[src/rtl/vga_sync_rx.sv]
// rtl/vga_sync_rx.sv - VGA sync receiver: line/frame measurement, lock tracking, pixel coordinates
// Edges are ignored on the first cycle after reset so a sync already high at release is not an edge.
module vga_sync_rx #(
  parameter int unsigned H_OFFSET = 183,
  parameter int unsigned H_ACTIVE = 799,
  parameter int unsigned V_OFFSET = 30,
  parameter int unsigned V_ACTIVE = 599,
  parameter int unsigned V_TOL    = 1
) (
  input  logic        clk,
  input  logic        rst,
  input  logic        h_sync,
  input  logic        v_sync,
  input  logic [3:0]  r,
  input  logic [3:0]  g,
  input  logic [3:0]  b,
  output logic [10:0] x,
  output logic [10:0] y,
  output logic        pix_valid,
  output logic [11:0] rgb_out,
  output logic        locked,
  output logic        frame_start,
  output logic        lock_lost,
  output logic [10:0] h_period,
  output logic [10:0] v_lines
);

  typedef enum logic [1:0] {SEARCH, MEASURE, LOCKED} state_t;

  localparam logic [10:0] CNT_MAX = 11'h7FF;
  localparam logic [10:0] H_OFF   = 11'(H_OFFSET);
  localparam logic [10:0] V_OFF   = 11'(V_OFFSET);
  localparam logic [11:0] H_LO    = 12'(H_OFFSET);
  localparam logic [11:0] H_HI    = 12'(H_OFFSET + H_ACTIVE);
  localparam logic [11:0] V_LO    = 12'(V_OFFSET);
  localparam logic [11:0] V_HI    = 12'(V_OFFSET + V_ACTIVE);
  localparam logic [11:0] V_TOLW  = 12'(V_TOL);

  state_t      state_q, state_d;
  logic        h_prev_q, v_prev_q, armed_q;
  logic [10:0] hc_q, hc_d, vc_q, vc_d;
  logic [10:0] h_period_q, h_period_d, v_lines_q, v_lines_d;
  logic [10:0] ref_h_q, ref_h_d, ref_v_q, ref_v_d;
  logic        have_ref_v_q, have_ref_v_d;
  logic [10:0] x_q, x_d, y_q, y_d;
  logic [11:0] rgb_q, rgb_d;
  logic        pix_valid_q, pix_valid_d;
  logic        frame_start_q, frame_start_d;
  logic        lock_lost_q, lock_lost_d;

  logic        h_rise, v_rise, v_len_ok, visible;
  logic [10:0] h_len;

  assign h_rise   = armed_q & h_sync & ~h_prev_q;
  assign v_rise   = armed_q & v_sync & ~v_prev_q;
  assign h_len    = hc_q + 11'd1;
  assign v_len_ok = ({1'b0, vc_q} + V_TOLW >= {1'b0, ref_v_q}) &&
                    ({1'b0, vc_q} <= {1'b0, ref_v_q} + V_TOLW);
  assign visible  = (state_q == LOCKED) &&
                    ({1'b0, hc_q} >= H_LO) && ({1'b0, hc_q} < H_HI) &&
                    ({1'b0, vc_q} >= V_LO) && ({1'b0, vc_q} < V_HI);

  always_comb begin
    hc_d       = hc_q;
    vc_d       = vc_q;
    h_period_d = h_period_q;
    v_lines_d  = v_lines_q;
    if (h_rise) begin
      hc_d       = '0;
      h_period_d = h_len;
    end else if (hc_q != CNT_MAX) begin
      hc_d = hc_q + 11'd1;
    end
    // A frame edge restarts the line count even when a line edge lands on the same cycle.
    if (v_rise) begin
      vc_d      = '0;
      v_lines_d = vc_q;
    end else if (h_rise && vc_q != CNT_MAX) begin
      vc_d = vc_q + 11'd1;
    end
  end

  always_comb begin
    state_d      = state_q;
    ref_h_d      = ref_h_q;
    ref_v_d      = ref_v_q;
    have_ref_v_d = have_ref_v_q;
    lock_lost_d  = 1'b0;
    unique case (state_q)
      SEARCH: begin
        if (v_rise) begin
          state_d      = MEASURE;
          ref_h_d      = '0;
          ref_v_d      = '0;
          have_ref_v_d = 1'b0;
        end
      end
      MEASURE: begin
        if (v_rise) begin
          ref_v_d      = vc_q;
          have_ref_v_d = 1'b1;
          if (have_ref_v_q && v_len_ok) state_d = LOCKED;
        end
        if (h_rise) begin
          if (ref_h_q == '0)          ref_h_d = h_len;
          else if (h_len != ref_h_q)  state_d = SEARCH;
        end
      end
      LOCKED: begin
        if ((h_rise && h_len != ref_h_q) || (v_rise && !v_len_ok) || hc_q == CNT_MAX) begin
          state_d     = SEARCH;
          lock_lost_d = 1'b1;
        end
      end
      default: state_d = SEARCH;
    endcase
  end

  always_comb begin
    x_d           = x_q;
    y_d           = y_q;
    rgb_d         = rgb_q;
    pix_valid_d   = visible;
    frame_start_d = v_rise;
    if (visible) begin
      x_d   = hc_q - H_OFF;
      y_d   = vc_q - V_OFF;
      rgb_d = {r, g, b};
    end
  end

  always_ff @(posedge clk) begin
    if (rst) begin
      state_q       <= SEARCH;
      h_prev_q      <= 1'b0;
      v_prev_q      <= 1'b0;
      armed_q       <= 1'b0;
      hc_q          <= '0;
      vc_q          <= '0;
      h_period_q    <= '0;
      v_lines_q     <= '0;
      ref_h_q       <= '0;
      ref_v_q       <= '0;
      have_ref_v_q  <= 1'b0;
      x_q           <= '0;
      y_q           <= '0;
      rgb_q         <= '0;
      pix_valid_q   <= 1'b0;
      frame_start_q <= 1'b0;
      lock_lost_q   <= 1'b0;
    end else begin
      state_q       <= state_d;
      h_prev_q      <= h_sync;
      v_prev_q      <= v_sync;
      armed_q       <= 1'b1;
      hc_q          <= hc_d;
      vc_q          <= vc_d;
      h_period_q    <= h_period_d;
      v_lines_q     <= v_lines_d;
      ref_h_q       <= ref_h_d;
      ref_v_q       <= ref_v_d;
      have_ref_v_q  <= have_ref_v_d;
      x_q           <= x_d;
      y_q           <= y_d;
      rgb_q         <= rgb_d;
      pix_valid_q   <= pix_valid_d;
      frame_start_q <= frame_start_d;
      lock_lost_q   <= lock_lost_d;
    end
  end

  assign x           = x_q;
  assign y           = y_q;
  assign rgb_out     = rgb_q;
  assign pix_valid   = pix_valid_q;
  assign locked      = (state_q == LOCKED);
  assign frame_start = frame_start_q;
  assign lock_lost   = lock_lost_q;
  assign h_period    = h_period_q;
  assign v_lines     = v_lines_q;

endmodule

[config.mk]
export PLATFORM = asap7
export DESIGN_NAME = vga_sync_rx
export DESIGN_NICKNAME = d
export VERILOG_FILES = /design/src/rtl/vga_sync_rx.sv
export SDC_FILE = /design/constraint.sdc
export NUM_CORES = 1
export LEC_CHECK = 0
export ABC_AREA = 1
export BUFFER_PORTS_ARGS = -buffer_cell BUFx2_ASAP7_75t_R
export CAP_MARGIN = 15
export CORE_MARGIN = 1
export CORE_UTILIZATION = 35
export CORNER = BC
export CTS_BUF_LIST = BUFx4_ASAP7_75t_R
export CTS_CLUSTER_DIAMETER = 10
export DETAILED_ROUTE_END_ITERATION = 16
export GPL_TIMING_DRIVEN = 0
export HOLD_SLACK_MARGIN = 12.0
export PLACE_DENSITY = 0.51
export SYNTH_ARGS = -nofsm -noshare
export SYNTH_HDL_FRONTEND = slang
export SYNTH_SLANG_ARGS = --single-unit
[constraint.sdc]
# times in ps, capacitances in fF
create_clock -name clk -period 340 [get_ports clk]
set_input_delay 34 -clock clk [delete_from_list [all_inputs] [get_ports clk]]
set_output_delay 34 -clock clk [all_outputs]
set_load 0.5 [all_outputs]
==> flow_metrics.py, run 1 <==
metrics = {
    "sta": {
        "fin_skew_ps": 5.11,
        "fin_crit_ps": 295,
        "max_clock_freq_mhz": 3390,
        "maxSlewHeadroom": 0.763,
        "finalCritPeriodShare": 0.867,
        "finalMaxSlewViolations": 0,
        "fin_setup_tns_ps": 0,
        "setup_viol": 0,
        "hold_viol_final": 0,
        "tightestPinTransition_ps": 75.9,
        "rsz0062_at_grt": "no",
    },
    "cts": {
        "cts_resized": 0,
        "cts_buffers": 9,
        "root_buffer": "BUFx4",
        "insertion_delay_ps": 53,
        "clkSinkCount": 109,
        "clock_path_buffers": 2,
        "htree_levels": 3,
        "cts_tree": "done",
        "post-cts-setup-buffers": 0,
        "ctsHoldBuffers": 30,
        "clk_transition_reported_paths_ps": 24,
    },
    "logic_synthesis": {
        "synth_area_um2": 92.8,
        "ys_types": 37,
        "netlist_instances": 739,
        "synth_warnings": 1,
        "yosys.area.top_type": "DFFHQNx1",
        "syn_nets": 755,
        "synth.avg_cell_area_um2": 0.126,
        "async_flop_share": 0,
        "synth.top_cell.area_share": 0.342,
        "synth-seq-area-share": 0.342,
        "synth_flop_cell": "DFFHQNx1",
        "ys_ff_latch": 109,
        "synth_area_leaders": "DFFHQNx1 (34%), INVx1 (6.6%), XOR2x2 (5.9%)",
    },
    "global_routing": {
        "grt_util_all_layers": 0.0730,
        "grt_max_degree": 19,
        "grt_pass1_wl_um": 3140,
        "grt_pass1_vias": 6100,
        "globalRouteOverflowTotal": 0,
    },
    "floorplanning": {
        "core_um2": 263,
        "die_h_um": 18.3,
        "fp.dieW_um": 18.3,
        "ios": 76,
        "fp-row-count": 60,
        "die_area_um2": 334,
        "initial_core_util": 0.353,
    },
    "critical_path": {
        "cpPeakStageDelay_ps": 54,
        "critical_path.max_fanout": 5,
        "startpoint": "hc_q[2]$_SDFFE_PP0P_",
        "crit_chain": "INVx1 -> NAND3x1 -> NOR2x1 -> NAND3x1 -> NOR2x1 -> NOR2x1 -> XOR2x2 -> NOR2x1 -> NAND3x1 -> AOI21x1 -> NAND2x1 -> AND3x2",
        "worstPathRequired_ps": 384,
        "crit_arrival_ps": 339,
        "cp_slowest_cell": "DFFHQNx1",
        "crit_path_end_kind": "flop",
        "start_kind": "flop",
        "critPathMostFrequentCell": "NOR2x1",
        "criticalPathCategory": "flop to flop",
        "worstReg2RegStart": "hc_q[2]$_SDFFE_PP0P_",
    },
    "outcome": {
        "outcome": "complete, no violations",
    },
    "cells_and_area": {
        "multi_input_area_um2": 51.0,
        "final_nets": 870,
        "regArea_um2": 31.8,
        "syn_to_final_growth_pct": 13.8,
        "fin_cells": 978,
        "fillerInstances": 1295,
        "drive_gt1_frac": 0.382,
        "insertedDiodeCount": 0,
    },
    "place": {
        "port_buffers": 74,
        "dp_hpwl_um": 1560,
        "place.gp.congestion": 0.577,
        "dp.cells": 933,
    },
    "run": {
        "maxCapViolations": 0,
    },
    "detailed_routing": {
        "routed_via_density": 6.47,
        "m4_length_um": 105,
        "routedWlPerCell_um": 2.04,
        "drt_wl_total_um": 1990,
        "drcViolationCount": 0,
        "drt_first_pass_iters": 4,
        "via_count": 6329,
        "drtIter0Drc": 74,
        "drtAntennaViolNets": 0,
        "dr.max_layer_used": "M5",
        "wl_m3_um": 942,
        "wl_m2_um": 897,
    },
    "power_and_ir_drop": {
        "ir_worst_vdd_v": 0.00328,
        "p_per_area_nw_per_um2": 8470,
        "p_leak_nw": 69.8,
        "power_uw": 895,
    },
    "worst_hold_path": {
        "min_from": "v_sync",
        "worstHoldPathType": "input pin to flop",
    },
}
[metal layers]
layer / up-vias / track usage
M1: 2584 / -
M2: 3483 / 0.175
M3: 212 / 0.144
M4: 50 / 0.0202
M5: 0 / 0.0164
M6: 0 / 0
M7: - / 0
[placed cells by master, fill, tap and decap left out, drive strengths merged, types with 8 or more instances in the layout]
master	count
NAND2	68
AO21	19
AO32	8
NOR3	9
NAND3	17
OAI21	39
BUF	153
AND3	15
AO22	49
OA211	18
OA21	27
INV	148
AOI21	19
AND2	44
DFFHQN	109
NOR2	68
XOR2	35
[power by group]
part           switching (mW)  internal [mW]
combinational          0.0804         0.0639
clock                   0.178         0.0779
sequential            0.00487          0.490
[Yosys cell counts, types with 19 or more instances]
| master | n |
|---|---|
| AO22x1 | 40 |
| NAND2x1 | 58 |
| DFFHQNx1 | 109 |
| OAI21x1 | 39 |
| XOR2x2 | 34 |
| AND2x2 | 43 |
| NOR2x1 | 54 |
| BUFx2 | 22 |
| AOI21x1 | 19 |
| INVx1 | 140 |
| AO21x1 | 19 |
| OA21x2 | 27 |
[worst max-delay path, delay by kind of cell (launching register included)]
kind	cells	cell delay (ps)
AOI/OAI and AO/OA	1	12
and+or+nand+nor	9	162
DFF	1	54
xor gates and xnor gates	1	31
buffers and inverters	1	24
[state kept, by name, summed over array words and instances (netlist names)]
register,count
rgb_out,12
h_period,11
hc_q,11
ref_h_q,11
ref_v_q,11
v_lines,11
vc_q,11
x,11
y,11
state_q,2
armed_q,1
frame_start,1
h_prev_q,1
have_ref_v_q,1
lock_lost,1
pix_valid,1
v_prev_q,1
[cells by family (layout without fill, tap and decap cells)]
logic type / after synthesis / after routing / synth area share
AOI/OAI and AO/OA: 180 / 180 / 0.226
xor gates and xnor gates: 35 / 35 / 0.0606
adders and majority gates: 5 / 5 / 0.00707
DFF: 109 / 109 / 0.342
and+or+nand+nor: 227 / 227 / 0.256
buffers and inverters: 183 / 302 / 0.108
[through the flow]
stage	utilization	instance area, um2	hold slack (ps)	setup WS, ps
5_1_grt	0.401	106	13.3	34.8
4_1_cts	0.401	106	14.7	44.7
3_5_place_dp	0.386	102	42.7	43.6
3_3_place_gp	0.386	102	41.9	46.9
6_report	0.401	106	16.8	45.2
2_1_floorplan	-	92.8	36.2	69.0
[cell type report]
| cell class | instances | area share |
|---|---|---|
| multi-input cells | 447 | 0.483 |
| plain buffers | 40 | 0.0351 |
| well taps | 120 | 0.0331 |
| flip-flops and latches | 109 | 0.301 |
| repair buffers | 104 | 0.0718 |
| clock inverters | 6 | 0.00745 |
| clock buffers | 9 | 0.00870 |
| inverters | 143 | 0.0600 |
[final timing paths]
check	to	slack, ps	cells past startpoint
setup reg to reg	lock_lost$_SDFF_PP0_	45	12
setup / recovery	lock_lost$_SDFF_PP0_	45	12
hold / removal	v_prev_q$_SDFF_PP0_	17	4
hold reg to reg	y[10]$_SDFFE_PP0P_	44	2
(Power assumes the default switching activity.)
==> run 2, diff against run 1 <==
--- a/config.mk
+++ b/config.mk
@@ -9,14 +9,14 @@
 export BUFFER_PORTS_ARGS = -buffer_cell BUFx2_ASAP7_75t_R
 export CAP_MARGIN = 15
 export CORE_MARGIN = 1
-export CORE_UTILIZATION = 35
+export CORE_UTILIZATION = 60
 export CORNER = BC
 export CTS_BUF_LIST = BUFx4_ASAP7_75t_R
 export CTS_CLUSTER_DIAMETER = 10
 export DETAILED_ROUTE_END_ITERATION = 16
 export GPL_TIMING_DRIVEN = 0
 export HOLD_SLACK_MARGIN = 12.0
-export PLACE_DENSITY = 0.51
+export PLACE_DENSITY = 0.88
 export SYNTH_ARGS = -nofsm -noshare
 export SYNTH_HDL_FRONTEND = slang
 export SYNTH_SLANG_ARGS = --single-unit
==> run 2 against run 1 <==
Die area decreased by 38%; cell area down 0.95%; sequential cell count unchanged; via count grew 2.3%; non-clock buffer count did not move; utilization is 30 points higher; worst hold slack improved by 0.77 ps; combinational power barely moved; cell count down 3.2%; wire length is 8.8% lower; critical path type unchanged; first-iteration DRC count increased by 43%; sequential share of layout area rose by 0.29 points; largest power group unchanged.
==> flow_metrics.py, run 2 (synthesis results as in run 1) <==
metrics = {
    "outcome": {
        "outcome": "complete, no violations",
    },
    "sta": {
        "fin_setup_tns_ps": 0,
        "hold_viol_final": 0,
        "setup_viol": 0,
        "max_clock_freq_mhz": 3410,
        "fin_crit_ps": 293,
        "finalCritPeriodShare": 0.863,
        "maxSlewHeadroom": 0.764,
        "finalMaxSlewViolations": 0,
        "fin_skew_ps": 4.03,
        "tightestPinTransition_ps": 75.6,
        "rsz0062_at_grt": "no",
    },
    "detailed_routing": {
        "drt_first_pass_iters": 4,
        "routedWlPerCell_um": 1.92,
        "drt_wl_total_um": 1820,
        "drtAntennaViolNets": 0,
        "drcViolationCount": 0,
        "drtIter0Drc": 106,
        "via_count": 6473,
        "routed_via_density": 6.84,
    },
    "place": {
        "place.gp.congestion": 0.554,
        "dp_hpwl_um": 1420,
        "port_buffers": 74,
    },
    "cts": {
        "insertion_delay_ps": 52,
        "cts_resized": 0,
        "clkSinkCount": 109,
        "root_buffer": "BUFx4",
        "clock_path_buffers": 2,
        "ctsHoldBuffers": 24,
        "htree_levels": 3,
        "post-cts-setup-buffers": 0,
        "cts_tree": "done",
        "clk_transition_reported_paths_ps": 23,
        "cts_buffers": 9,
    },
    "floorplanning": {
        "core_um2": 150,
        "die_h_um": 14.4,
        "ios": 76,
        "initial_core_util": 0.618,
        "fp.dieW_um": 14.4,
        "fp-row-count": 45,
        "die_area_um2": 208,
    },
    "critical_path": {
        "crit_arrival_ps": 337,
        "worstPathRequired_ps": 383,
        "critical_path.max_fanout": 5,
        "criticalPathCategory": "flop to flop",
        "crit_path_end_kind": "flop",
        "start_kind": "flop",
    },
    "power_and_ir_drop": {
        "ir_worst_vdd_v": 0.00281,
        "p_per_area_nw_per_um2": 8400,
        "power_uw": 879,
        "p_leak_nw": 69.7,
    },
    "cells_and_area": {
        "insertedDiodeCount": 0,
        "fillerInstances": 729,
        "layout_commonest_cell": "INVx1",
        "final_nets": 870,
        "syn_to_final_growth_pct": 12.7,
        "drive_gt1_frac": 0.382,
        "layout_common_cells": "INVx1 (140), BUFx2 (126), DFFHQNx1 (109)",
        "regArea_um2": 31.8,
        "final_util": 0.696,
        "largest_reg_flops": 12,
        "multi_input_area_um2": 51.0,
    },
    "global_routing": {
        "grt_pass1_vias": 6044,
        "globalRouteOverflowTotal": 0,
        "grt_pass1_wl_um": 2890,
        "grt_util_all_layers": 0.107,
        "grt_max_degree": 18,
    },
    "worst_hold_path": {
        "worstHoldPathType": "input pin to flop",
    },
    "run": {
        "maxCapViolations": 0,
    },
}
==> run 2: cell count changes in the layout (fill, tap and decap cells not counted), sizes merged <==
cell / previous run / this run
INV: 148 / 147
==> run 2: where the power goes <==
part           switching [mW]  total, mW  internal, mW
logic                  0.0793      0.143        0.0638
registers             0.00498      0.494         0.489
clock network           0.167      0.241        0.0742
==> run 2: area by class of cell <==
class | instances | share of cell area
inverters | 143 | 0.0606
clock inverters | 5 | 0.00627
well taps | 90 | 0.0251
repair buffers | 104 | 0.0725
clock buffers | 9 | 0.00878
flip-flops and latches | 109 | 0.304
plain buffers | 40 | 0.0354
multi-input cells | 447 | 0.488
==> run 2: path summary, 6_finish.rpt <==
| check | startpoint | endpoint | slack (ps) | cells past startpoint |
|---|---|---|---|---|
| min | v_sync | v_prev_q$_SDFF_PP0_ | 18 | 4 |
| max | hc_q[2]$_SDFFE_PP0P_ | lock_lost$_SDFF_PP0_ | 47 | 12 |
| max reg2reg | hc_q[2]$_SDFFE_PP0P_ | lock_lost$_SDFF_PP0_ | 47 | 12 |
| min reg2reg | y[10]$_SDFFE_PP0P_ | y[10]$_SDFFE_PP0P_ | 42 | 2 |
==> run 2: through the flow <==
| stage | cells | hold slack (ps) | worst slack (ps) | area (um2) |
|---|---|---|---|---|
| 3_3_place_gp | 903 | 41.7 | 52.3 | 101 |
| 5_1_grt | 947 | 15.2 | 39.1 | 105 |
| 3_5_place_dp | 903 | 41.6 | 48.3 | 101 |
| 4_1_cts | 941 | 12.0 | 49.6 | 104 |
| 6_report | 947 | 17.6 | 46.6 | 105 |
| 2_1_floorplan | 739 | 36.2 | 69.0 | 92.8 |
==> run 2: per-layer routing <==
metal	GRT usage	wire [um]
M3	0.221	905
M4	0.0232	179
M7	0	0
M5	0.0287	48
M2	0.244	684
M6	0	0
==> run 2: critical path, cell delays in order, from the launching register on <==
cell and delay [ps]:
DFFHQNx1 54, INVx1 23, NAND3x1 32, NOR2x1 22, NAND3x1 22, NOR2x1 13, NOR2x1 17, XOR2x2 31
NOR2x1 10, NAND3x1 11, AOI21x1 12, NAND2x1 13, AND3x2 21
==> run 3, diff against run 2 <==
--- a/config.mk
+++ b/config.mk
@@ -5,10 +5,8 @@
 export SDC_FILE = /design/constraint.sdc
 export NUM_CORES = 1
 export LEC_CHECK = 0
-export ABC_AREA = 1
 export BUFFER_PORTS_ARGS = -buffer_cell BUFx2_ASAP7_75t_R
 export CAP_MARGIN = 15
-export CORE_MARGIN = 1
 export CORE_UTILIZATION = 60
 export CORNER = BC
 export CTS_BUF_LIST = BUFx4_ASAP7_75t_R
@@ -16,7 +14,7 @@
 export DETAILED_ROUTE_END_ITERATION = 16
 export GPL_TIMING_DRIVEN = 0
 export HOLD_SLACK_MARGIN = 12.0
-export PLACE_DENSITY = 0.88
+export PLACE_DENSITY = 0.86
 export SYNTH_ARGS = -nofsm -noshare
 export SYNTH_HDL_FRONTEND = slang
 export SYNTH_SLANG_ARGS = --single-unit
==> run 3 against run 2 <==
Sequential cell count stayed put; critical path depth shrank 3; worst hold slack got worse by 3.4 ps; wire length down 3.1%; utilization down 0.067 points; clock power is 7% higher; register-to-register slack worse by 15 ps; clock skew is 0.46 ps higher; sequential power shrank 1%; sequential share of layout area rose by 1.8 points; via count is 1.8% lower; critical path type unchanged; critical endpoint is now state_q[1]$_SDFFE_PP0P_; largest power group unchanged.
==> flow_metrics.py, run 3 <==
metrics = {
    "floorplanning": {
        "fp-row-count": 44,
        "fp.dieW_um": 14.0,
        "die_area_um2": 196,
        "ios": 76,
        "core_um2": 142,
        "initial_core_util": 0.610,
        "die_h_um": 14.0,
    },
    "sta": {
        "hold_viol_final": 0,
        "finalMaxSlewViolations": 0,
        "finalCritPeriodShare": 0.908,
        "max_clock_freq_mhz": 3240,
        "tightestPinTransition_ps": 52.4,
        "rsz0062_at_grt": "no",
        "maxSlewHeadroom": 0.836,
        "setup_viol": 0,
        "fin_setup_tns_ps": 0,
        "fin_skew_ps": 4.49,
        "fin_crit_ps": 309,
    },
    "critical_path": {
        "crit_arrival_ps": 350,
        "critical_path.max_fanout": 7,
        "crit_path_end_kind": "flop",
        "worstPathRequired_ps": 381,
        "start_kind": "flop",
        "r2r_slack_ps": 31,
        "criticalPathCategory": "flop to flop",
    },
    "logic_synthesis": {
        "synthXorXnorAreaFrac": 0.0896,
        "synth_flop_cell": "DFFHQNx1",
        "syn_nets": 681,
        "synth_warnings": 1,
        "yosys.area_share.adder": 0.00759,
        "synthMostInstantiatedCell": "DFFHQNx1",
        "synth-seq-area-share": 0.368,
        "synth_comb_area_leader": "compound AO/OA/AOI/OAI gates",
        "ys_types": 44,
        "synth.top_cell.area_share": 0.368,
        "netlist_instances": 665,
        "synthTopCellsByCount": "DFFHQNx1 (109), INVx1 (93), NAND2x1 (47)",
        "yosys.area.top_type": "DFFHQNx1",
        "synth_area_leaders": "DFFHQNx1 (37%), XNOR2x2 (5.8%), NAND2x1 (4.8%)",
        "synth_compound_area_frac": 0.220,
        "synth_area_um2": 86.4,
        "ys_ff_latch": 109,
        "async_flop_share": 0,
        "synthSimpleGateAreaFrac": 0.217,
        "synth.avg_cell_area_um2": 0.130,
    },
    "cts": {
        "post-cts-setup-buffers": 0,
        "cts_buffers": 9,
        "insertion_delay_ps": 52,
        "root_buffer": "BUFx4",
        "clkSinkCount": 109,
        "cts_resized": 0,
        "clk_transition_reported_paths_ps": 24,
        "ctsHoldBuffers": 20,
        "clock_path_buffers": 2,
        "cts_tree": "done",
        "htree_levels": 3,
    },
    "power_and_ir_drop": {
        "swShare": 0.268,
        "p_leak_nw": 67.4,
        "intPower_uw": 610,
        "p_seq_frac": 0.587,
        "comb_power_share": 0.105,
        "power_switching_uw": 223,
        "power_uw": 833,
        "p_per_area_nw_per_um2": 8440,
        "clockPowerShare": 0.308,
        "ir_worst_vdd_v": 0.00402,
    },
    "detailed_routing": {
        "drt_first_pass_iters": 4,
        "drcViolationCount": 0,
        "drtIter0Drc": 164,
        "routed_via_density": 7.30,
        "via_count": 6358,
        "drtAntennaViolNets": 0,
        "routedWlPerCell_um": 2.02,
        "drt_wl_total_um": 1760,
    },
    "cells_and_area": {
        "largest_reg_flops": 12,
        "final_util": 0.696,
        "syn_to_final_growth_pct": 14.1,
        "fin_cells": 871,
        "layout_common_cells": "BUFx2 (139), DFFHQNx1 (109), INVx1 (93)",
        "final_nets": 794,
        "layout_commonest_cell": "BUFx2",
        "insertedDiodeCount": 0,
        "fillerInstances": 667,
        "regArea_um2": 31.8,
        "multi_input_area_um2": 46.1,
        "drive_gt1_frac": 0.433,
    },
    "place": {
        "dp_hpwl_um": 1310,
        "dp.cells": 827,
        "port_buffers": 74,
        "place.gp.congestion": 0.562,
    },
    "run": {
        "maxCapViolations": 0,
    },
    "outcome": {
        "outcome": "complete, no violations",
    },
    "global_routing": {
        "globalRouteOverflowTotal": 0,
        "grt_util_all_layers": 0.110,
        "grt_max_degree": 19,
        "grt_pass1_wl_um": 2790,
        "grt_pass1_vias": 5746,
    },
    "worst_hold_path": {
        "worstHoldPathType": "input pin to flop",
    },
}
==> run 3: cell types whose count changed in the layout (fill, tap and decap cells not counted), moves of 12 or more <==
cell / delta
OA211x2: +14
AO22x1: -36
XNOR2x2: +31
AOI21x1: -12
OAI22x1: +23
XOR2x2: -20
INVx1: -47
AO32x1: +14
OAI21x1: -26
OR3x1: +25
BUFx2: +13
NOR2x2: -14
NOR2x1: -37
==> run 3: kinds of logic after synthesis <==
kind of cell	Yosys count
and+or+nand+nor	200
AOI/OAI and AO/OA	160
buffers and inverters	143
DFF	109
xor gates and xnor gates	48
adders and majority gates	5
==> run 3: final timing paths <==
check | startpoint | end | cells after the start
min | b[1] | rgb_out[1]$_SDFFE_PP0P_ | 3
max | hc_q[1]$_SDFFE_PP0P_ | state_q[1]$_SDFFE_PP0P_ | 9
max reg2reg | hc_q[1]$_SDFFE_PP0P_ | state_q[1]$_SDFFE_PP0P_ | 9
min reg2reg | h_period[10]$_SDFFE_PP0P_ | h_period[10]$_SDFFE_PP0P_ | 1
==> run 3: metal layers <==
metal  wire, um  track usage
M3          863        0.221
M2          664        0.257
M5           42       0.0303
M7            0            0
M6            0            0
M4          193       0.0242
==> run 3: worst max-delay path, stage by stage (launching register included) <==
cell      delay, ps
DFFHQNx1         57
OR5x1            51
OR3x1            36
XNOR2x1          27
XOR2x2           22
OR5x1            29
OA21x2           22
OR4x1            27
AO21x1           18
AOI21x1           8
==> run 3: through the flow <==
step                      instance area (um2)  hold WS (ps)  setup WS, ps
final                                    98.6          14.2          31.2
after global routing                     98.6          12.1          23.8
after CTS                                98.0          12.2          33.4
after detailed placement                 94.4          35.8          35.2
after global placement                   94.4          35.4          35.3
after floorplan                          86.4          34.4          47.7
==> run 3: cell type report <==
type,instances,area share
multi-input combinational,413,0.468
timing repair buffer,102,0.0754
clock inverter,6,0.0120
buffer,50,0.0448
inverter,93,0.0412
tap,88,0.0260
sequential,109,0.322
clock buffer,10,0.0103
==> run 3: power groups by stage <==
stage	logic (mW)	clock network (mW)	registers (mW)
6_report	0.0870	0.257	0.489
5_1_grt	0.0901	0.270	0.489
4_1_cts	0.0843	0.257	0.489
3_5_place_dp	0.0790	0	0.509
3_3_place_gp	0.0781	0	0.508
2_1_floorplan	0.0652	0	0.508
